Note: the PDK is modified. The flow below ran on ASAP7 with modified .lib files, in which the cells' delays, pin capacitances and power were randomly rescaled. The results are therefore not those of the original ASAP7. The other PDK files (.lef, .gds, wire RC) are unchanged.

**src/rtl/vga_fade_stage.sv**
```systemverilog
// vga_fade_stage
// Final VGA output stage: registers colour and sync, blanks outside the
// visible area and scales the 2-bit colour channels by a frame-paced
// brightness level (0..4).  Intermediate levels are approximated with a
// 2x2 ordered (Bayer) dither so that 2-bit channels still show a smooth
// ramp.  The fade loops FADE_IN -> HOLD -> FADE_OUT -> BLACK.
module vga_fade_stage #(
    parameter int STEP_FRAMES  = 8,   // frames per brightness step while fading
    parameter int HOLD_FRAMES  = 120, // frames held at full brightness
    parameter int BLACK_FRAMES = 30   // frames held at level 0
) (
    input  logic       clk,
    input  logic       reset,
    input  logic       visible,
    input  logic [9:0] hpos,
    input  logic [9:0] vpos,
    input  logic       hsync_in,
    input  logic       vsync_in,
    input  logic [1:0] r_in,
    input  logic [1:0] g_in,
    input  logic [1:0] b_in,
    input  logic       fade_en,
    output logic [1:0] vga_r,
    output logic [1:0] vga_g,
    output logic [1:0] vga_b,
    output logic       hsync,
    output logic       vsync,
    output logic [2:0] level
);

    // ------------------------------------------------------------------
    // Frame counter sizing: wide enough for the largest phase length.
    // ------------------------------------------------------------------
    localparam int MAX_SH = (STEP_FRAMES > HOLD_FRAMES) ? STEP_FRAMES : HOLD_FRAMES;
    localparam int MAX_P  = (MAX_SH > BLACK_FRAMES) ? MAX_SH : BLACK_FRAMES;
    localparam int CNT_W  = (MAX_P > 1) ? $clog2(MAX_P) : 1;

    localparam logic [CNT_W-1:0] STEP_LAST  = CNT_W'(STEP_FRAMES - 1);
    localparam logic [CNT_W-1:0] HOLD_LAST  = CNT_W'(HOLD_FRAMES - 1);
    localparam logic [CNT_W-1:0] BLACK_LAST = CNT_W'(BLACK_FRAMES - 1);

    localparam logic [2:0] LEVEL_FULL = 3'd4;
    localparam int         NUM_CH     = 3;

    typedef enum logic [1:0] {
        FADE_IN  = 2'd0,
        HOLD     = 2'd1,
        FADE_OUT = 2'd2,
        BLACK    = 2'd3
    } state_t;

    // ------------------------------------------------------------------
    // Frame tick detection
    // ------------------------------------------------------------------
    logic vsync_prev_q, vsync_prev_d;
    // armed_q stays low after reset until vsync_in has been seen low, so a
    // vsync that is already high when reset releases is not a frame edge.
    logic armed_q, armed_d;
    logic tick;
    logic count_en;

    // Next-state for the edge detector and the arming flag.
    always_comb begin
        vsync_prev_d = vsync_in;
        armed_d      = armed_q | ~vsync_in;
        tick         = vsync_in & ~vsync_prev_q & armed_q;
        count_en     = tick & fade_en;
    end

    // ------------------------------------------------------------------
    // Fade sequencer
    // ------------------------------------------------------------------
    state_t           state_q, state_d;
    logic [CNT_W-1:0] frame_cnt_q, frame_cnt_d;
    logic [2:0]       level_q, level_d;

    // Sequencer next-state: advances only on an enabled frame tick, so
    // dropping fade_en freezes state, frame count and level in place.
    always_comb begin
        state_d     = state_q;
        frame_cnt_d = frame_cnt_q;
        level_d     = level_q;
        if (count_en) begin
            case (state_q)
                FADE_IN: begin
                    if (frame_cnt_q == STEP_LAST) begin
                        frame_cnt_d = '0;
                        level_d     = level_q + 3'd1;
                        if (level_q == 3'd3) begin
                            state_d = HOLD;
                        end
                    end else begin
                        frame_cnt_d = frame_cnt_q + 1'b1;
                    end
                end
                HOLD: begin
                    if (frame_cnt_q == HOLD_LAST) begin
                        frame_cnt_d = '0;
                        state_d     = FADE_OUT;
                    end else begin
                        frame_cnt_d = frame_cnt_q + 1'b1;
                    end
                end
                FADE_OUT: begin
                    if (frame_cnt_q == STEP_LAST) begin
                        frame_cnt_d = '0;
                        level_d     = level_q - 3'd1;
                        if (level_q == 3'd1) begin
                            state_d = BLACK;
                        end
                    end else begin
                        frame_cnt_d = frame_cnt_q + 1'b1;
                    end
                end
                BLACK: begin
                    if (frame_cnt_q == BLACK_LAST) begin
                        frame_cnt_d = '0;
                        state_d     = FADE_IN;
                    end else begin
                        frame_cnt_d = frame_cnt_q + 1'b1;
                    end
                end
                default: begin
                    state_d     = FADE_IN;
                    frame_cnt_d = '0;
                    level_d     = '0;
                end
            endcase
        end
    end

    // Sequencer and tick-detector registers; reset starts a fresh fade-in.
    always_ff @(posedge clk or posedge reset) begin
        if (reset) begin
            state_q      <= FADE_IN;
            frame_cnt_q  <= '0;
            level_q      <= '0;
            vsync_prev_q <= 1'b0;
            armed_q      <= 1'b0;
        end else begin
            state_q      <= state_d;
            frame_cnt_q  <= frame_cnt_d;
            level_q      <= level_d;
            vsync_prev_q <= vsync_prev_d;
            armed_q      <= armed_d;
        end
    end

    // ------------------------------------------------------------------
    // Colour datapath
    // ------------------------------------------------------------------
    logic [2:0]              eff_level;
    logic [1:0]              dither;
    logic [NUM_CH-1:0][1:0]  chan_in;
    logic [NUM_CH-1:0][1:0]  chan_d;
    logic [NUM_CH-1:0][1:0]  chan_q;

    // Effective level and dither threshold for the current pixel.  With the
    // fade disabled the picture is shown at full brightness while the level
    // register keeps its frozen value.  Dither is Bayer 2x2: 0,2 / 3,1.
    always_comb begin
        eff_level = fade_en ? level_q : LEVEL_FULL;
        dither    = {hpos[0] ^ vpos[0], vpos[0]};
    end

    assign chan_in[0] = r_in;
    assign chan_in[1] = g_in;
    assign chan_in[2] = b_in;

    // Per-channel scale: (c*L + d) >> 2.  Max 3*4+3 = 15, so 4 bits never
    // overflow; L = 4 returns c exactly and L = 0 always returns 0.
    for (genvar gi = 0; gi < NUM_CH; gi++) begin : g_chan
        logic [3:0] scaled;
        logic [3:0] dithered;
        assign scaled     = 4'(chan_in[gi]) * 4'(eff_level);
        assign dithered   = scaled + {2'b00, dither};
        assign chan_d[gi] = visible ? dithered[3:2] : 2'b00;
    end

    logic hsync_q, hsync_d;
    logic vsync_q, vsync_d;

    // Syncs pass through with the same single-cycle delay as colour.
    always_comb begin
        hsync_d = hsync_in;
        vsync_d = vsync_in;
    end

    // Output pin registers; reset drives every pin low immediately.
    always_ff @(posedge clk or posedge reset) begin
        if (reset) begin
            chan_q  <= '0;
            hsync_q <= 1'b0;
            vsync_q <= 1'b0;
        end else begin
            chan_q  <= chan_d;
            hsync_q <= hsync_d;
            vsync_q <= vsync_d;
        end
    end

    assign vga_r = chan_q[0];
    assign vga_g = chan_q[1];
    assign vga_b = chan_q[2];
    assign hsync = hsync_q;
    assign vsync = vsync_q;
    assign level = level_q;

    // Only the parity of the coordinates drives the dither pattern.
    logic unused_coord_bits;
    assign unused_coord_bits = ^{hpos[9:1], vpos[9:1]};

endmodule

```
**config.mk**
```make
export PLATFORM = asap7
export DESIGN_NAME = vga_fade_stage
export DESIGN_NICKNAME = d
export VERILOG_FILES = /design/src/rtl/vga_fade_stage.sv
export SDC_FILE = /design/constraint.sdc
export NUM_CORES = 1
export LEC_CHECK = 0
export BUFFER_PORTS_ARGS = -buffer_cell BUFx2_ASAP7_75t_R
export CAP_MARGIN = 20
export CORE_MARGIN = 2
export CORE_UTILIZATION = 45
export CORNER = WC
export DETAILED_ROUTE_END_ITERATION = 6
export PLACE_DENSITY = 0.78
export SLEW_MARGIN = 20
export SYNTH_ARGS = -nofsm -noshare
export SYNTH_HDL_FRONTEND = slang
export SYNTH_SLANG_ARGS = --single-unit
export TNS_END_PERCENT = 1
export WC_NLDM_LIB_FILES = /design/modified/asap7sc7p5t_AO_RVT_SS_nldm_211120.lib /design/modified/asap7sc7p5t_INVBUF_RVT_SS_nldm_220122.lib /design/modified/asap7sc7p5t_OA_RVT_SS_nldm_211120.lib /design/modified/asap7sc7p5t_SIMPLE_RVT_SS_nldm_211120.lib /design/modified/asap7sc7p5t_SEQ_RVT_SS_nldm_220123.lib
```
**constraint.sdc**
```tcl
# times in ps, capacitances in fF
create_clock -name clk -period 2730 [get_ports clk]
set_input_delay 0 -clock clk [delete_from_list [all_inputs] [get_ports clk]]
set_output_delay 0 -clock clk [all_outputs]
set_load 0.5 [all_outputs]
```
**asap7_excerpts/config.mk**
```make
# Some lines of asap7/config.mk
# A value set with ?= is a default, which the design's own settings replace.
export DONT_USE_CELLS          = *x1p*_ASAP7* *xp*_ASAP7*
export DONT_USE_CELLS          += SDF* ICG*
export IO_PLACER_H             ?= M4
export IO_PLACER_V             ?= M5
export PLACE_DENSITY ?= 0.60
export MIN_ROUTING_LAYER       ?= M2
export MIN_CLK_ROUTING_LAYER   ?= M4
export MAX_ROUTING_LAYER       ?= M7
```
**asap7_excerpts/tech.lef**
```lef
# Some lines of asap7/lef/asap7_tech_1x_201209.lef
LAYER M1
  TYPE ROUTING ;
  DIRECTION VERTICAL ;
  PITCH 0.036 ;
  WIDTH 0.018 ;
END M1
LAYER M2
  TYPE ROUTING ;
  DIRECTION HORIZONTAL ;
  WIDTH 0.018 ;
  PITCH 0.045 0.036 ;
END M2
LAYER M3
  TYPE ROUTING ;
  DIRECTION VERTICAL ;
  PITCH 0.036 ;
  WIDTH 0.018 ;
END M3
LAYER M4
  TYPE ROUTING ;
  DIRECTION HORIZONTAL ;
  PITCH 0.048 ;
  WIDTH 0.024 ;
END M4
LAYER M5
  TYPE ROUTING ;
  DIRECTION VERTICAL ;
  PITCH 0.048 ;
  WIDTH 0.024 ;
END M5
LAYER M6
  TYPE ROUTING ;
  DIRECTION HORIZONTAL ;
  PITCH 0.064 ;
  WIDTH 0.032 ;
END M6
LAYER M7
  TYPE ROUTING ;
  DIRECTION VERTICAL ;
  PITCH 0.064 ;
  WIDTH 0.032 ;
  TYPE ROUTING ;
  DIRECTION VERTICAL ;
END M7
# Some lines of asap7/lef/asap7sc7p5t_28_R_1x_220121a.lef
SITE asap7sc7p5t
  CLASS CORE ;
  SIZE 0.054 BY 0.270 ;
END asap7sc7p5t
```
**asap7_excerpts/setRC.tcl**
```tcl
# Some lines of asap7/setRC.tcl
# Resistance in kohm and capacitance in fF, per um of wire. Final timing uses extracted values instead.
set_layer_rc -layer M2 -resistance 4.62311E-02 -capacitance 1.84542E-01
set_layer_rc -layer M3 -resistance 3.63251E-02 -capacitance 1.53955E-01
set_layer_rc -layer M4 -resistance 2.03083E-02 -capacitance 1.89434E-01
set_layer_rc -layer M5 -resistance 1.93005E-02 -capacitance 1.71593E-01
set_layer_rc -layer M6 -resistance 1.18619E-02 -capacitance 1.76146E-01
set_layer_rc -layer M7 -resistance 1.25311E-02 -capacitance 1.47030E-01
set_wire_rc -signal -resistance 3.23151E-02 -capacitance 1.73323E-01
set_wire_rc -clock -resistance 5.13971E-02 -capacitance 1.44549E-01
```
**asap7_excerpts/modified/cells.lib**
```liberty
/* Modified .lib (not the original ASAP7 values) */
/* An excerpt, not the whole library; the values are the modified ones that the flow read. Cells:
   for some kinds of gate, the type with the most total area after synthesis of the first run. It
   also covers part of the worst setup path after layout of the first run. Some of that path's arcs
   have their delay table, with only the index points near the path's slews and loads. Further
   tables are examples, with their first few index points only. All files have the units and
   conditions of the first. Other cells, attributes and tables are omitted. */
/* /design/modified/asap7sc7p5t_AO_RVT_SS_nldm_211120.lib (modified) */
library (asap7sc7p5t_AO_RVT_SS_nldm_211120) {
  delay_model : table_lookup;
  capacitive_load_unit (1,ff);
  leakage_power_unit : "1pW";
  time_unit : "1ps";
  voltage_unit : "1V";
  nom_voltage : 0.63;
  lu_table_template (delay_template_7x7_x1) {
    variable_1 : input_net_transition;
    variable_2 : total_output_net_capacitance;
  }
  cell (AO21x1_ASAP7_75t_R) {
    area : 0.08748;
    leakage_power () {
      value : 3286.87;
    }
    pin (Y) {
      direction : output;
      function : "(A1 * A2) + (B)";
      timing () {
        related_pin : "A1";
        timing_sense : positive_unate;
        timing_type : combinational;
        cell_rise (delay_template_7x7_x1) {
          index_1 ("5, 10, 20");
          index_2 ("0.72, 1.44");
          values ( \
            "32.6254, 39.5679", \
            "34.295, 41.2416", \
            "37.5241, 44.4253" \
          );
        }
      }
    }
    pin (A1) {
      direction : input;
      capacitance : 0.514506;
    }
    pin (A2) {
      direction : input;
      capacitance : 0.528252;
    }
    pin (B) {
      direction : input;
      capacitance : 0.529141;
    }
  }
}
/* /design/modified/asap7sc7p5t_INVBUF_RVT_SS_nldm_220122.lib (modified) */
library (asap7sc7p5t_INVBUF_RVT_SS_nldm_211120) {
  lu_table_template (delay_template_7x7_x1) {
    variable_1 : input_net_transition;
    variable_2 : total_output_net_capacitance;
  }
  power_lut_template (power_template_7x7_x1) {
    variable_1 : input_transition_time;
    variable_2 : total_output_net_capacitance;
  }
  cell (BUFx6f_ASAP7_75t_R) {
    area : 0.1458;
    leakage_power () {
      value : 10070.7;
    }
    pin (Y) {
      direction : output;
      function : "A";
      timing () {
        related_pin : "A";
        timing_sense : positive_unate;
        timing_type : combinational;
        cell_rise (delay_template_7x7_x1) {
          index_1 ("5, 10, 20");
          index_2 ("2.88, 5.76");
          values ( \
            "21.3548, 25.2942", \
            "23.3328, 27.3392", \
            "27.1339, 31.0404" \
          );
        }
      }
    }
    pin (A) {
      direction : input;
      capacitance : 1.18639;
    }
  }
  cell (INVx1_ASAP7_75t_R) {
    area : 0.04374;
    leakage_power () {
      value : 1428.46;
    }
    pin (Y) {
      direction : output;
      function : "!A";
      timing () {
        related_pin : "A";
        timing_sense : negative_unate;
        timing_type : combinational;
        cell_rise (delay_template_7x7_x1) {
          index_1 ("80, 160, 320");
          index_2 ("0.72, 1.44, 2.88, 5.76");
          values ( \
            "50.5195, 68.0428, 94.3564, 133.318", \
            "66.1693, 90.4573, 127.225, 181.857", \
            "86.0354, 119.454, 169.357, 246.305" \
          );
        }
      }
      internal_power () {
        related_pin : "A";
        rise_power (power_template_7x7_x1) {
          index_1 ("5, 10");
          index_2 ("0.72, 1.44");
          values ( \
            "0.0767027, 0.0778868", \
            "0.0745101, 0.0761978" \
          );
        }
      }
    }
    pin (A) {
      direction : input;
      capacitance : 0.735033;
    }
  }
}
/* /design/modified/asap7sc7p5t_OA_RVT_SS_nldm_211120.lib (modified) */
library (asap7sc7p5t_OA_RVT_SS_nldm_211120) {
  lu_table_template (delay_template_7x7_x1) {
    variable_1 : input_net_transition;
    variable_2 : total_output_net_capacitance;
  }
  cell (OA211x2_ASAP7_75t_R) {
    area : 0.11664;
    leakage_power () {
      value : 3165.06;
    }
    pin (Y) {
      direction : output;
      function : "(A1 * B * C) + (A2 * B * C)";
      timing () {
        related_pin : "A1";
        timing_sense : positive_unate;
        timing_type : combinational;
        cell_rise (delay_template_7x7_x1) {
          index_1 ("5, 10");
          index_2 ("1.44, 2.88");
          values ( \
            "49.5624, 58.1095", \
            "51.38, 59.9062" \
          );
        }
      }
    }
    pin (A1) {
      direction : input;
      capacitance : 0.552072;
    }
    pin (A2) {
      direction : input;
      capacitance : 0.587312;
    }
    pin (B) {
      direction : input;
      capacitance : 0.445229;
    }
    pin (C) {
      direction : input;
      capacitance : 0.45769;
    }
  }
}
/* /design/modified/asap7sc7p5t_SIMPLE_RVT_SS_nldm_211120.lib (modified) */
library (asap7sc7p5t_SIMPLE_RVT_SS_nldm_211120) {
  lu_table_template (delay_template_7x7_x1) {
    variable_1 : input_net_transition;
    variable_2 : total_output_net_capacitance;
  }
  power_lut_template (power_template_7x7_x1) {
    variable_1 : input_transition_time;
    variable_2 : total_output_net_capacitance;
  }
  cell (AND2x2_ASAP7_75t_R) {
    area : 0.08748;
    pin (Y) {
      direction : output;
      function : "(A * B)";
      timing () {
        related_pin : "B";
        timing_sense : positive_unate;
        timing_type : combinational;
        cell_rise (delay_template_7x7_x1) {
          index_1 ("40, 80");
          index_2 ("1.44, 2.88");
          values ( \
            "70.8696, 81.0842", \
            "87.5472, 98.0633" \
          );
        }
      }
    }
    pin (A) {
      direction : input;
      capacitance : 0.460921;
    }
    pin (B) {
      direction : input;
      capacitance : 0.5051;
    }
  }
  cell (AND3x1_ASAP7_75t_R) {
    area : 0.08748;
    leakage_power () {
      value : 2472.79;
    }
    pin (Y) {
      direction : output;
      function : "(A * B * C)";
      timing () {
        related_pin : "A";
        timing_sense : positive_unate;
        timing_type : combinational;
        cell_rise (delay_template_7x7_x1) {
          index_1 ("20, 40, 80, 160");
          index_2 ("1.44, 2.88");
          values ( \
            "76.4808, 95.0073", \
            "87.0545, 105.566", \
            "103.651, 122.693", \
            "127.377, 146.792" \
          );
        }
      }
      internal_power () {
        related_pin : "C";
        rise_power (power_template_7x7_x1) {
          index_1 ("5, 10, 20");
          index_2 ("0.72, 1.44");
          values ( \
            "0.0573474, 0.0594785", \
            "0.0559788, 0.0580625", \
            "0.0540724, 0.0560242" \
          );
        }
      }
    }
    pin (A) {
      direction : input;
      capacitance : 0.565128;
    }
    pin (B) {
      direction : input;
      capacitance : 0.526467;
    }
    pin (C) {
      direction : input;
      capacitance : 0.525653;
    }
  }
  cell (FAx1_ASAP7_75t_R) {
    area : 0.20412;
    leakage_power () {
      value : 6150.51;
    }
    pin (CON) {
      direction : output;
      function : "(!A * !B) + (!A * !CI) + (!B * !CI)";
    }
    pin (SN) {
      direction : output;
      function : "(A * B * !CI) + (A * !B * CI) + (!A * B * CI) + (!A * !B * !CI)";
      timing () {
        related_pin : "A";
        timing_sense : non_unate;
        timing_type : combinational;
        cell_fall (delay_template_7x7_x1) {
          index_1 ("40, 80, 160, 320");
          index_2 ("0.72, 1.44");
          values ( \
            "106.948, 142.218", \
            "121.346, 157.594", \
            "143.428, 183.462", \
            "171.844, 218.978" \
          );
        }
      }
      timing () {
        related_pin : "B";
        timing_sense : non_unate;
        timing_type : combinational;
        cell_fall (delay_template_7x7_x1) {
          index_1 ("40, 80, 160, 320");
          index_2 ("0.72, 1.44, 2.88");
          values ( \
            "105.96, 141.409, 211.414", \
            "125.044, 161.245, 230.273", \
            "153.299, 195.034, 269.4", \
            "191.294, 241.623, 331.238" \
          );
        }
      }
    }
    pin (A) {
      direction : input;
      capacitance : 2.32036;
    }
    pin (B) {
      direction : input;
      capacitance : 2.53888;
    }
    pin (CI) {
      direction : input;
      capacitance : 1.92662;
    }
  }
  cell (NAND2x1_ASAP7_75t_R) {
    area : 0.08748;
    leakage_power () {
      value : 1529.85;
    }
    pin (Y) {
      direction : output;
      function : "(!A) + (!B)";
      timing () {
        related_pin : "A";
        timing_sense : negative_unate;
        timing_type : combinational;
        cell_rise (delay_template_7x7_x1) {
          index_1 ("5, 10");
          index_2 ("0.72, 1.44");
          values ( \
            "16.002, 21.076", \
            "17.7597, 22.8772" \
          );
        }
      }
    }
    pin (A) {
      direction : input;
      capacitance : 0.961895;
    }
    pin (B) {
      direction : input;
      capacitance : 0.961422;
    }
  }
  cell (NOR3x2_ASAP7_75t_R) {
    area : 0.2916;
    leakage_power () {
      value : 4036.58;
    }
    pin (Y) {
      direction : output;
      function : "(!A * !B * !C)";
      timing () {
        related_pin : "A";
        timing_sense : negative_unate;
        timing_type : combinational;
        cell_rise (delay_template_7x7_x1) {
          index_1 ("5, 10");
          index_2 ("1.44, 2.88");
          values ( \
            "25.481, 34.1773", \
            "27.3838, 36.2138" \
          );
        }
      }
    }
    pin (A) {
      direction : input;
      capacitance : 3.50482;
    }
    pin (B) {
      direction : input;
      capacitance : 3.41151;
    }
    pin (C) {
      direction : input;
      capacitance : 3.13629;
    }
  }
  cell (OR3x1_ASAP7_75t_R) {
    area : 0.08748;
    leakage_power () {
      value : 2079.01;
    }
    pin (Y) {
      direction : output;
      function : "(A) + (B) + (C)";
      timing () {
        related_pin : "A";
        timing_sense : positive_unate;
        timing_type : combinational;
        cell_rise (delay_template_7x7_x1) {
          index_1 ("5, 10");
          index_2 ("0.72, 1.44");
          values ( \
            "24.256, 30.4009", \
            "26.455, 32.6301" \
          );
        }
      }
    }
    pin (A) {
      direction : input;
      capacitance : 0.790818;
    }
    pin (B) {
      direction : input;
      capacitance : 0.7357;
    }
    pin (C) {
      direction : input;
      capacitance : 0.736451;
    }
  }
  cell (TIEHIx1_ASAP7_75t_R) {
    area : 0.04374;
    leakage_power () {
      value : 2.22318;
    }
    pin (H) {
      direction : output;
      function : "1";
    }
  }
  cell (XNOR2x2_ASAP7_75t_R) {
    area : 0.16038;
    leakage_power () {
      value : 8462.3;
    }
    pin (Y) {
      direction : output;
      function : "(A * B) + (!A * !B)";
      timing () {
        related_pin : "A";
        timing_sense : positive_unate;
        timing_type : combinational;
        when : "B";
        cell_rise (delay_template_7x7_x1) {
          index_1 ("5, 10");
          index_2 ("1.44, 2.88");
          values ( \
            "55.4285, 65.6579", \
            "57.7289, 67.9618" \
          );
        }
      }
    }
    pin (A) {
      direction : input;
      capacitance : 1.07361;
    }
    pin (B) {
      direction : input;
      capacitance : 1.02196;
    }
  }
}
/* /design/modified/asap7sc7p5t_SEQ_RVT_SS_nldm_220123.lib (modified) */
library (asap7sc7p5t_SEQ_RVT_SS_nldm_220123) {
  lu_table_template (delay_template_7x7) {
    variable_1 : input_net_transition;
    variable_2 : total_output_net_capacitance;
  }
  power_lut_template (passive_power_template_7x1) {
    variable_1 : input_transition_time;
  }
  cell (DFFASRHQNx1_ASAP7_75t_R) {
    area : 0.37908;
    leakage_power () {
      value : 4805.27;
    }
    pin (QN) {
      direction : output;
      function : "IQN";
      timing () {
        related_pin : "CLK";
        timing_sense : non_unate;
        timing_type : rising_edge;
        cell_fall (delay_template_7x7) {
          index_1 ("20, 40, 80");
          index_2 ("2.88, 5.76, 11.52, 23.04");
          values ( \
            "146.64, 174.171, 217.964, 295.895", \
            "155.905, 183.417, 227.257, 305.162", \
            "170.716, 198.256, 242.103, 319.938" \
          );
        }
      }
    }
    pin (CLK) {
      direction : input;
      capacitance : 0.442662;
      internal_power () {
        when : "(!D * !RESETN * !SETN * !QN)";
        rise_power (passive_power_template_7x1) {
          index_1 ("5, 10");
          values ( \
            "0.220759, 0.219124" \
          );
        }
      }
    }
    pin (D) {
      direction : input;
      capacitance : 0.538367;
    }
    pin (RESETN) {
      direction : input;
      capacitance : 0.718106;
    }
    pin (SETN) {
      direction : input;
      capacitance : 1.04694;
    }
    ff (IQN,IQNN) {
      clear : "!SETN";
      clocked_on : "CLK";
      next_state : "!D";
      preset : "!RESETN";
    }
  }
}
```
(results with the modified .lib)
* After elaboration in Yosys (flattened, before gate mapping)
Cells that the tools add are included.
Widths: inputs -> output; s select.
** Word-level totals
- Bits in registers :: 21
- Input port bits :: 32
- Logic and storage cells :: 62
** Operators by class
- Add/subtract/negate cells :: 6
- Multipliers :: 3
- Equal/unequal tests :: 14
- Multiplexer cells :: 18
- Bitwise operators :: 7
- Reduce and logical (&&, ||, !) cells :: 5
** Operators with widths (number)
- $mux 7 :: 3
- $pmux 7 s3 :: 1
- $mux 2 :: 9
- $add 4x2->4 :: 3
- $mul 2x3->4 :: 3
- $ne 2x2->1 const B :: 6
- $mux 3 :: 3
- $pmux 2 s4 :: 1
- $add 7x1->7 const B :: 1
- $eq 7x3->1 const B :: 1
- $eq 7x5->1 const B :: 1
- $eq 7x7->1 const B :: 1
- $reduce_and 7->1 :: 1
- $pmux 3 s2 :: 1
- $eq 2x2->1 const B :: 2
- $reduce_and 4->1 :: 1
- $add 3x1->3 const B :: 1
- $and 1x1->1 :: 3
- $eq 3x1->1 const B :: 1
- $eq 3x2->1 const B :: 1
- $sub 3x1->3 const B :: 1
- $eq 2x1->1 const B :: 1
- $logic_not 2->1 :: 1
- $not 1->1 :: 2
- 4 further kinds :: 4

* Depth between registers and ports, before layout
Gate-level depths: netlist of the first run.
- Depth after elaboration :: 5
- Depth in mapped cells :: 9
- Depth with buffers taken out :: 8

* Least setup slack after synthesis of the first run
No wires, ideal clock.
- Kind :: register to register
- From :: register level_q[0], in the netlist level[0]
- To :: register chan_q, in the netlist vga_g[0]
- Library setup time :: 50.1 ps
- Data arrival time :: 856.7 ps
- Required time :: 2679.9 ps
- Path slack :: 1823.1 ps
- Stages on the path, launching flop included :: 10
- Path buffers :: 1
- Clock period less this slack :: 906.9 ps
- Cells stage by stage :: DFFASRHQNx1 -> BUFx2 -> INVx1 -> AND3x1 -> FAx1 -> INVx1 -> AND3x1 -> FAx1 -> INVx1 -> AND2x2
** RTL lines
- from (decl) :: line 75 : logic [2:0] level_q, level_d;
- from (signal assigned) :: line 143 : level_q <= level_d;
- to (signal assigned) :: line 196 : chan_q <= chan_d;
- to (decl) :: line 156 : logic [NUM_CH-1:0][1:0] chan_q;

* Use of the excerpt's cells after synthesis of the first run
** Instances and area
- DFFASRHQNx1 :: number 21, area 7.961 um2
- AND3x1 :: number 16, area 1.400 um2
- INVx1 :: number 30, area 1.312 um2
- FAx1 :: number 6, area 1.225 um2
- AND2x2 :: number 11, area 0.962 um2
- XNOR2x2 :: number 5, area 0.802 um2
- OA211x2 :: number 4, area 0.467 um2
- AO21x1 :: number 5, area 0.437 um2
- OR3x1 :: number 5, area 0.437 um2
- NAND2x1 :: number 4, area 0.350 um2
- BUFx6f :: number 2, area 0.292 um2
- NOR3x2 :: number 1, area 0.292 um2
- TIEHIx1 :: number 1, area 0.044 um2
- other types (18) :: number 37, area 4.505 um2
- total :: number 148, area 20.485 um2

* Worst setup path after layout of the first run, arc by arc
Loads are pin plus wire capacitance. Wire resistance can move a delay away from a plain table lookup.
** Start of the path
- Kind :: register to register
- Launch clock arrival :: 74.0 ps
** Arc by arc
- DFFASRHQNx1 :: pins CLK->QN, transitions rise->fall, input wire delay 0.0 ps, input transition 61.7 ps, fanout 6, output load 5.81 fF, arc delay 191.7 ps
- INVx1 :: pins A->Y, transitions fall->rise, input wire delay 0.1 ps, input transition 119.0 ps, fanout 5, output load 3.46 fF, arc delay 119.5 ps
- AND3x1 :: pins A->Y, transitions rise->rise, input wire delay 0.3 ps, input transition 150.7 ps, fanout 1, output load 2.71 fF, arc delay 141.6 ps
- FAx1 :: pins B->SN, transitions rise->fall, input wire delay 0.3 ps, input transition 91.2 ps, fanout 1, output load 0.81 fF, arc delay 133.7 ps
- INVx1 :: pins A->Y, transitions fall->rise, input wire delay 0.1 ps, input transition 98.3 ps, fanout 1, output load 0.66 fF, arc delay 52.5 ps
- AND3x1 :: pins A->Y, transitions rise->rise, input wire delay 0.1 ps, input transition 64.3 ps, fanout 1, output load 2.44 fF, arc delay 110.1 ps
- FAx1 :: pins A->SN, transitions rise->fall, input wire delay 0.2 ps, input transition 81.5 ps, fanout 1, output load 0.81 fF, arc delay 126.4 ps
- INVx1 :: pins A->Y, transitions fall->rise, input wire delay 0.1 ps, input transition 80.1 ps, fanout 1, output load 0.52 fF, arc delay 45.7 ps
- AND2x2 :: pins B->Y, transitions rise->rise, input wire delay 0.0 ps, input transition 54.7 ps, fanout 1, output load 0.59 fF, arc delay 70.9 ps
** End of the path
- Data arrival time :: 1067.2 ps
- Required time :: 2778.0 ps
- Path slack :: 1710.8 ps

(results with the modified .lib)
==> flow_summary.yaml, run 1 <==
detailed_routing:
  vias: 1384
  m2_length_um: 132
  first_iter_violations: 57
  vias_per_cell: 5.41
  drt-wirelength-per-cell_um: 1.38
  route.m3.wl_um: 176
  m4WireLength_um: 24
  routed_wirelength_um: 353
  ant_nets: 0
  first_pass_iters: 5
  route.detailed.drc: 0
sta:
  fin_worst_skew_ps: 8.34
  min_setup_slack_post_route_ps: 1711
  rsz0062_at_grt: "no"
  tightestPinTransition_ps: 213
  count_of_final_max_slew_check_failures: 0
  setup_total_negative_slack_ps: 0
  maxSlewHeadroom: 0.335
  post-route-period-util: 0.373
  max_clock_freq_ghz: 0.981
  period_minus_slack_ps: 1019
  setup_viol: 0
  finalHoldViolations: 0
synth:
  dominantRegCellSynth: "DFFASRHQNx1"
  synth-seq-cells: 21
  number_of_unique_standard_cell_types_used_by_synthesis: 31
  netlist_instances: 148
  largest_area_contributor_in_the_synthesized_netlist: "DFFASRHQNx1"
  synthArstFlopShare: 1.00
  synth.top_cell.area_share: 0.389
  synth_seq_area_share: 0.389
  synthTopCellsByArea: "DFFASRHQNx1 39%, AND3x1 6.8%, INVx1 6.4%, FAx1 6.0%, AND2x2 4.7%"
  post_synth_instance_area_um2: 20.5
  syn-mean-instance-area_um2: 0.138
  synthTopCellsByCount: "30 x INVx1, 21 x DFFASRHQNx1, 16 x AND3x1, 11 x AND2x2, 6 x FAx1"
  yosys_warnings: 1
  yosysMostFrequentCell: "INVx1"
flow_run:
  max_cap_viol_count: 0
placement:
  place.gp.congestion: 0.499
  portBuffers: 24
  dpl_cell_area_um2: 24.3
  detailedPlace.worstSlack_ps: 1718
  place.detailed.hpwl_um: 286
cells_and_area:
  layout-drive-gt1-share: 0.418
  design_area_um2: 25.8
  antenna_diode_count: 0
  multi_input_area_um2: 10.4
  area.growth.synth_to_final_pct: 26.1
  nFillCells: 253
  finalNetCount: 247
  footprint_of_the_flip_flops_and_latches_um2: 7.96
global_route:
  grt_pass1_vias: 1367
  grt-ovfl-total: 0
  grt_pass1_wl_um: 589
  pin_count_of_the_biggest_net_entering_global_routing: 14
  globalRouteTotalUtil: 0.0392
setup_path:
  worstSetupEndpointType: "flip-flop"
  cp_max_fo: 6
  worst_r2r_startpoint: "level[0]"
  timing.setup.critical_path_class: "reg2reg"
  startpoint_type: "flip-flop"
  crit_path_start: "level[0]"
  critPathRequiredTime_ps: 2778
  cp_data_arrival_time_ps: 1067
clock_network:
  cts.repair_timing.setup_buffer_count: 0
  path_clk_slew_ps: 65
  htree_depth: 1
  tritoncts_clock_tree: "built"
  ctsRootBufferMaster: "BUFx2"
  clk_latency_worst_skew_pair_ps: 76
  tritoncts_buffer_count: 3
  clockBufferDepth: 2
  post_cts_resize_count: 0
  ctsHoldBuffers: 15
  cts.sink_count: 21
floorplan:
  fp.dieW_um: 10.7
  core_area_um2: 43.0
  die_height_um: 10.7
  initial_utilization: 0.476
  fp.dieArea_um2: 115
  pin_count: 43
  core.rowCount: 24
power_and_ir_drop:
  power-per-cell-area_nw_per_um2: 983
  total_power_mw: 0.0254
  power.ir.vdd_worst_v: 0.000281
  static-leakage-power_nw: 411
hold_path:
  min_from: "vsync_in"
  timing.hold.worst.class: "in2reg"
run_status:
  outcome: "completed"
path summary, 6_finish.rpt:
check                           slack [ps]       end  cells after the start
worst max-delay path                  1711  vga_g[0]                      8
worst min-delay path                     9   armed_q                      6
worst max register to register        1711  vga_g[0]                      8
worst min register to register         106   armed_q                      1
max in group asynchronous             2628  level[0]                      7
min in group asynchronous               26   armed_q                      6
report_power, final:
group,internal (mW),switching [mW],leakage (nW)
Combinational,0.00463,0.00446,335
Sequential,0.00861,0.00242,61.2
Clock,0.00250,0.00238,15.1
Total,0.0157,0.00925,411
cell usage in the layout (no fill, tap or decap), types with 4 or more instances in the layout:
cell / count
DFFASRHQNx1: 21
NAND2x1: 4
INVx1: 29
AND3x1: 16
BUFx2: 42
AO21x1: 5
XNOR2x1: 4
XNOR2x2: 5
OA211x2: 4
XOR2x2: 5
OA21x2: 4
AND2x2: 11
FAx1: 6
TIEHIx1: 21
OR3x1: 5
flip-flops by register name, summed over array words and instances (netlist names):
name / count
state_q: 2
vga_r: 2
vga_b: 2
hsync: 1
vga_g: 2
level: 3
frame_cnt_q: 7
vsync: 1
armed_q: 1
critical path, stage by stage, from the launching register on:
cell and delay [ps]:
DFFASRHQNx1 192, INVx1 119, AND3x1 142, FAx1 134
INVx1 53, AND3x1 110, FAx1 126, INVx1 46
AND2x2 71
through the flow:
stage          std cells  hold WS [ps]   util
3_3_place_gp         235          2.54  0.558
4_1_cts              256          6.87  0.600
3_5_place_dp         237          3.02  0.564
6_report             256          9.13  0.600
5_1_grt              256          4.57  0.600
2_1_floorplan        168         -25.3      -
area by class of cell:
class,count,share of cell area
Clock buffer,4,0.0186
Inverter,34,0.0621
Multi-Input combinational cell,87,0.401
Sequential cell,21,0.308
Tap cell,48,0.0542
Tie cell,21,0.0356
Timing Repair Buffer,41,0.120
layer usage:
layer,vias to the layer above,GRT usage,part of all wire
M6,0,0,0
M2,757,0.0836,0.37
M7,-,0,0
M3,62,0.0812,0.50
M4,17,0.0103,0.068
M1,548,-,-
M5,0,0.0143,0.057
logic make-up after synthesis:
logic type | after synthesis | synth area share
and+or+nand+nor | 47 | 0.228
AOI/OAI and AO/OA | 20 | 0.105
xor gates and xnor gates | 14 | 0.112
adders and majority gates | 6 | 0.0598
buffers and inverters | 39 | 0.103
other | 1 | 0.00214
DFF | 21 | 0.389
No activity file was read; power rests on OpenSTA's default activity.
==> inputs of run 2 (changes only) <==
Clock period 2730 ps to 1025 ps, I/O delays scaled along.
(results with the modified .lib)
==> flow_summary.yaml, run 2 (synthesis results as in run 1) <==
run_status:
  outcome: "completed"
sta:
  finalHoldViolations: 0
  period_minus_slack_ps: 947
  tightestPinTransition_ps: 213
  max_clock_freq_ghz: 1.06
  setup_total_negative_slack_ps: 0
  maxSlewHeadroom: 0.334
  rsz0062_at_grt: "no"
  setup_viol: 0
  count_of_final_max_slew_check_failures: 0
  post-route-period-util: 0.924
  min_setup_slack_post_route_ps: 78.1
  fin_worst_skew_ps: 7.21
detailed_routing:
  routed_wirelength_um: 350
  ant_nets: 0
  vias: 1365
  first_iter_violations: 39
  vias_per_cell: 5.35
  drt-wirelength-per-cell_um: 1.37
  route.detailed.drc: 0
  first_pass_iters: 3
floorplan:
  fp.dieArea_um2: 115
  fp.dieW_um: 10.7
  core.rowCount: 24
  initial_utilization: 0.476
  die_height_um: 10.7
  core_area_um2: 43.0
  pin_count: 43
placement:
  place.detailed.hpwl_um: 289
  detailedPlace.worstSlack_ps: 92.3
  place.detailed.instances: 239
  portBuffers: 24
  place.gp.congestion: 0.500
power_and_ir_drop:
  power.ir.vdd_worst_v: 0.000623
  reg_power_frac: 0.456
  static-leakage-power_nw: 404
  share_clk_of_total_power: 0.141
  total_power_mw: 0.0633
  power.internal_mw: 0.0387
  net-switching-power_mw: 0.0242
  swShare: 0.383
  power-per-cell-area_nw_per_um2: 2470
  comb_power_share: 0.403
setup_path:
  cp_max_stage_delay_ps: 150
  critical_path_s_slowest_cell: "FAx1"
  worst_r2r_startpoint: "level[0]"
  crit_path_start: "level[0]"
  timing.setup.critical_path_class: "reg2reg"
  worstSetupEndpointType: "flip-flop"
  cp_max_fo: 5
  startpoint_type: "flip-flop"
  critPathRequiredTime_ps: 1068
  cp_data_arrival_time_ps: 990
  critPathMostFrequentCell: "INVx1"
  regToRegEndpoint: "vga_r[0]"
  regToRegSetupSlack_ps: 78
  timing.critical_path.cells: "INVx1, AND3x1, FAx1, INVx1, AND3x1, FAx1, INVx1, AND2x2"
  worstRegToRegCells: 8
cells_and_area:
  layout_common_cells: "42 x BUFx2, 29 x INVx1, 21 x DFFASRHQNx1, 21 x TIEHIx1, 16 x AND3x1"
  multi_input_area_um2: 10.4
  finalNetCount: 246
  layout-drive-gt1-share: 0.415
  final-instance-count-excl-fill: 255
  layout_commonest_cell: "BUFx2"
  largest_reg_flops: 7
  area.growth.synth_to_final_pct: 24.8
  nFillCells: 249
  antenna_diode_count: 0
  footprint_of_the_flip_flops_and_latches_um2: 7.96
  max_flop_register: "frame_cnt_q"
flow_run:
  max_cap_viol_count: 0
clock_network:
  cts.sink_count: 21
  cts.repair_timing.setup_buffer_count: 0
  clk_latency_worst_skew_pair_ps: 72
  ctsRootBufferMaster: "BUFx2"
  post_cts_resize_count: 0
  path_clk_slew_ps: 58
  htree_depth: 1
  tritoncts_clock_tree: "built"
  clockBufferDepth: 2
  tritoncts_buffer_count: 3
hold_path:
  timing.hold.worst.class: "in2reg"
  min_from: "visible"
  worst_case_hold_path_end_point: "vga_b[1]"
  timing.hold.worst_path_depth: 3
global_route:
  globalRouteTotalUtil: 0.0385
  grt_pass1_wl_um: 585
  pin_count_of_the_biggest_net_entering_global_routing: 14
  grt_pass1_vias: 1397
  grt-ovfl-total: 0
run 2: cell count changes in the layout (fill, tap and decap cells not counted), sizes merged:
cell	before	now
BUF	45	44
run 2: repair_timing:
item                       4_1_cts  5_1_grt
hold endpoints to repair        30        0
hold buffers                    12        0
setup endpoints to repair        0        0
run 2: how the worst max path moves through the flow:
| stage | endpoint | slack, ps |
|---|---|---|
| 6_report | vga_r[0] | 78 |
| 5_1_grt | vga_r[0] | 41 |
| 4_1_cts | vga_r[0] | 89 |
| 3_5_place_dp | vga_r[0] | 92 |
| 3_3_place_gp | vga_r[1] | 116 |
| 2_1_floorplan | vga_g[0] | 118 |
run 2: stage by stage:
step	hold WS (ps)	util	cell area, um2
2_1_floorplan	-25.3	-	21.4
3_3_place_gp	2.58	0.561	24.1
3_5_place_dp	2.58	0.567	24.4
4_1_cts	4.66	0.594	25.6
5_1_grt	0.412	0.594	25.6
6_report	4.85	0.594	25.6
run 2: layout make-up:
class	instances	share of cell area
Inverter	34	0.0627
Tie cell	21	0.0359
Sequential cell	21	0.311
Multi-Input combinational cell	87	0.405
Timing Repair Buffer	40	0.119
Clock buffer	4	0.0114
Tap cell	48	0.0547
run 2: power by group through the flow:
| stage | logic, mW | registers, mW | clock network, mW |
|---|---|---|---|
| finish | 0.0255 | 0.0289 | 0.00893 |
| global route | 0.0270 | 0.0292 | 0.00987 |
| CTS | 0.0256 | 0.0289 | 0.00906 |
| detailed placement | 0.0250 | 0.0293 | 0 |
| global placement | 0.0243 | 0.0293 | 0 |
| floorplan | 0.0228 | 0.0279 | 0 |
run 2: worst max-delay path, delay by kind of cell, from the launching register on:
family | cells | cell delay [ps]
adder cells (fa/ha/maj) | 2 | 275
AND/OR/NAND/NOR | 3 | 316
flip-flops | 1 | 141
buffers and inverters | 3 | 185
run 2: layer usage:
layer	vias to the layer above	GRT usage	wire length [um]
M7	-	0	0
M6	0	0	0
M5	0	0.0132	19
M4	13	0.0114	24
M3	47	0.0845	176
M2	759	0.0766	130
M1	546	-	-
==> inputs of run 3 (changes only) <==
Settings changed: BUFFER_PORTS_ARGS -buffer_cell BUFx2_ASAP7_75t_R to default, DONT_BUFFER_PORTS from default to 1, PLACE_DENSITY 0.78 to 0.69.
(results with the modified .lib)
==> flow_summary.yaml, run 3 (synthesis results as in run 1) <==
run_status:
  outcome: "completed"
sta:
  maxSlewHeadroom: 0.358
  post-route-period-util: 0.929
  fin_worst_skew_ps: 7.63
  count_of_final_max_slew_check_failures: 0
  tightestPinTransition_ps: 205
  min_setup_slack_post_route_ps: 73.3
  period_minus_slack_ps: 952
  setup_viol: 0
  max_clock_freq_ghz: 1.05
  setup_total_negative_slack_ps: 0
  finalHoldViolations: 0
  rsz0062_at_grt: "no"
floorplan:
  pin_count: 43
  die_height_um: 10.7
  initial_utilization: 0.476
  core_area_um2: 43.0
  fp.dieArea_um2: 115
  core.rowCount: 24
  fp.dieW_um: 10.7
clock_network:
  cts.sink_count: 21
  cts.repair_timing.setup_buffer_count: 0
  tritoncts_clock_tree: "built"
  htree_depth: 1
  clk_latency_worst_skew_pair_ps: 71
  tritoncts_buffer_count: 3
  path_clk_slew_ps: 54
  clockBufferDepth: 2
  ctsRootBufferMaster: "BUFx2"
cells_and_area:
  max_flop_register: "frame_cnt_q"
  layout_common_cells: "29 x INVx1, 25 x BUFx2, 21 x DFFASRHQNx1, 21 x TIEHIx1, 16 x AND3x1"
  layout-drive-gt1-share: 0.363
  area.growth.synth_to_final_pct: 18.6
  finalNetCount: 229
  layout_commonest_cell: "INVx1"
  design_area_um2: 24.3
  final-instance-count-excl-fill: 238
  fin_util: 0.565
  largest_reg_flops: 7
  antenna_diode_count: 0
global_route:
  grt-ovfl-total: 0
  globalRouteTotalUtil: 0.0373
  pin_count_of_the_biggest_net_entering_global_routing: 14
  grt_pass1_vias: 1282
  grt_pass1_wl_um: 574
hold_path:
  timing.hold.worst.class: "in2reg"
  min_from: "visible"
  worst_case_hold_path_end_point: "vga_b[1]"
  timing.hold.worst_path_depth: 3
setup_path:
  startpoint_type: "flip-flop"
  timing.setup.critical_path_class: "reg2reg"
  worstSetupEndpointType: "flip-flop"
  worstRegToRegCells: 9
  cp_data_arrival_time_ps: 995
  critPathRequiredTime_ps: 1068
  regToRegSetupSlack_ps: 73
  worst_r2r_startpoint: "level[0]"
  cp_max_fo: 5
  regToRegEndpoint: "vga_r[1]"
placement:
  portBuffers: 0
  detailedPlace.worstSlack_ps: 93.2
  dpl_cell_area_um2: 22.6
  place.gp.congestion: 0.499
  place.detailed.instances: 215
  place.detailed.hpwl_um: 276
power_and_ir_drop:
  power.internal_mw: 0.0373
  share_clk_of_total_power: 0.143
  reg_power_frac: 0.476
  static-leakage-power_nw: 368
  swShare: 0.381
  power.ir.vdd_worst_v: 0.000525
  net-switching-power_mw: 0.0232
  comb_power_share: 0.381
  power-per-cell-area_nw_per_um2: 2500
detailed_routing:
  vias_per_cell: 5.55
  vias: 1322
  ant_nets: 0
  m2_length_um: 115
  m4WireLength_um: 32
  route.m3.wl_um: 155
  first_pass_iters: 2
  route.detailed.drc: 0
  first_iter_violations: 51
  drt-wirelength-per-cell_um: 1.40
  routed_wirelength_um: 334
flow_run:
  max_cap_viol_count: 0
## run 3: changes by cell type in the layout (fill, tap and decap cells not counted)
cell    previous run  this run
BUFx6f             1         0
BUFx2             42        25
BUFx4f             1         2
## run 3: per-layer routing
metal	track usage	share of wire
M4	0.0157	0.096
M7	0	0
M2	0.0769	0.34
M5	0.0179	0.093
M6	0	0
M3	0.0720	0.46
## run 3: repair_timing
action | in CTS | in global routing
endpoints found under the hold margin | 30 | 0
hold buffers | 19 | 0
setup endpoints to repair | 0 | 0
gates resized for setup | 0 | 0
## run 3: stage by stage
stage	hold WS, ps	total power [mW]
after global routing	3.48	0.0636
after CTS	3.46	0.0613
after global placement	-25.1	0.0509
after detailed placement	-25.1	0.0515
after floorplan	-25.3	0.0507
final	6.22	0.0608
## run 3: power groups by stage
| stage | sequential [mW] | clock, mW | combinational, mW |
|---|---|---|---|
| floorplan | 0.0279 | 0 | 0.0228 |
| global placement | 0.0293 | 0 | 0.0216 |
| detailed placement | 0.0294 | 0 | 0.0221 |
| CTS | 0.0289 | 0.00907 | 0.0233 |
| global route | 0.0293 | 0.00970 | 0.0247 |
| finish | 0.0289 | 0.00872 | 0.0232 |
## run 3: worst max-delay path by stage
stage / cells after the start / slack, ps / startpoint / end
global placement: 8 / 104 / level[0] / vga_g[0]
global route: 9 / 31 / level[0] / vga_r[1]
floorplan: 9 / 118 / level[0] / vga_g[0]
detailed placement: 8 / 93 / level[0] / vga_g[0]
finish: 9 / 73 / level[0] / vga_r[1]
CTS: 9 / 71 / level[0] / vga_r[1]
## run 3: final cells by class
type | count | area, um2
Clock buffer | 4 | 0.292
Fill cell | 251 | 18.7
Inverter | 34 | 1.60
Multi-Input combinational cell | 87 | 10.4
Sequential cell | 21 | 7.96
Tap cell | 48 | 1.40
Tie cell | 21 | 0.919
Timing Repair Buffer | 23 | 1.76
## run 3: worst max-delay path, cell delays in order (launching register included)
cell         delay, ps
DFFASRHQNx1        140
INVx1               89
AND3x1             134
FAx1               135
INVx1               51
AND3x1             108
FAx1                68
XOR2x2             114
AND2x2              58
BUFx2               29
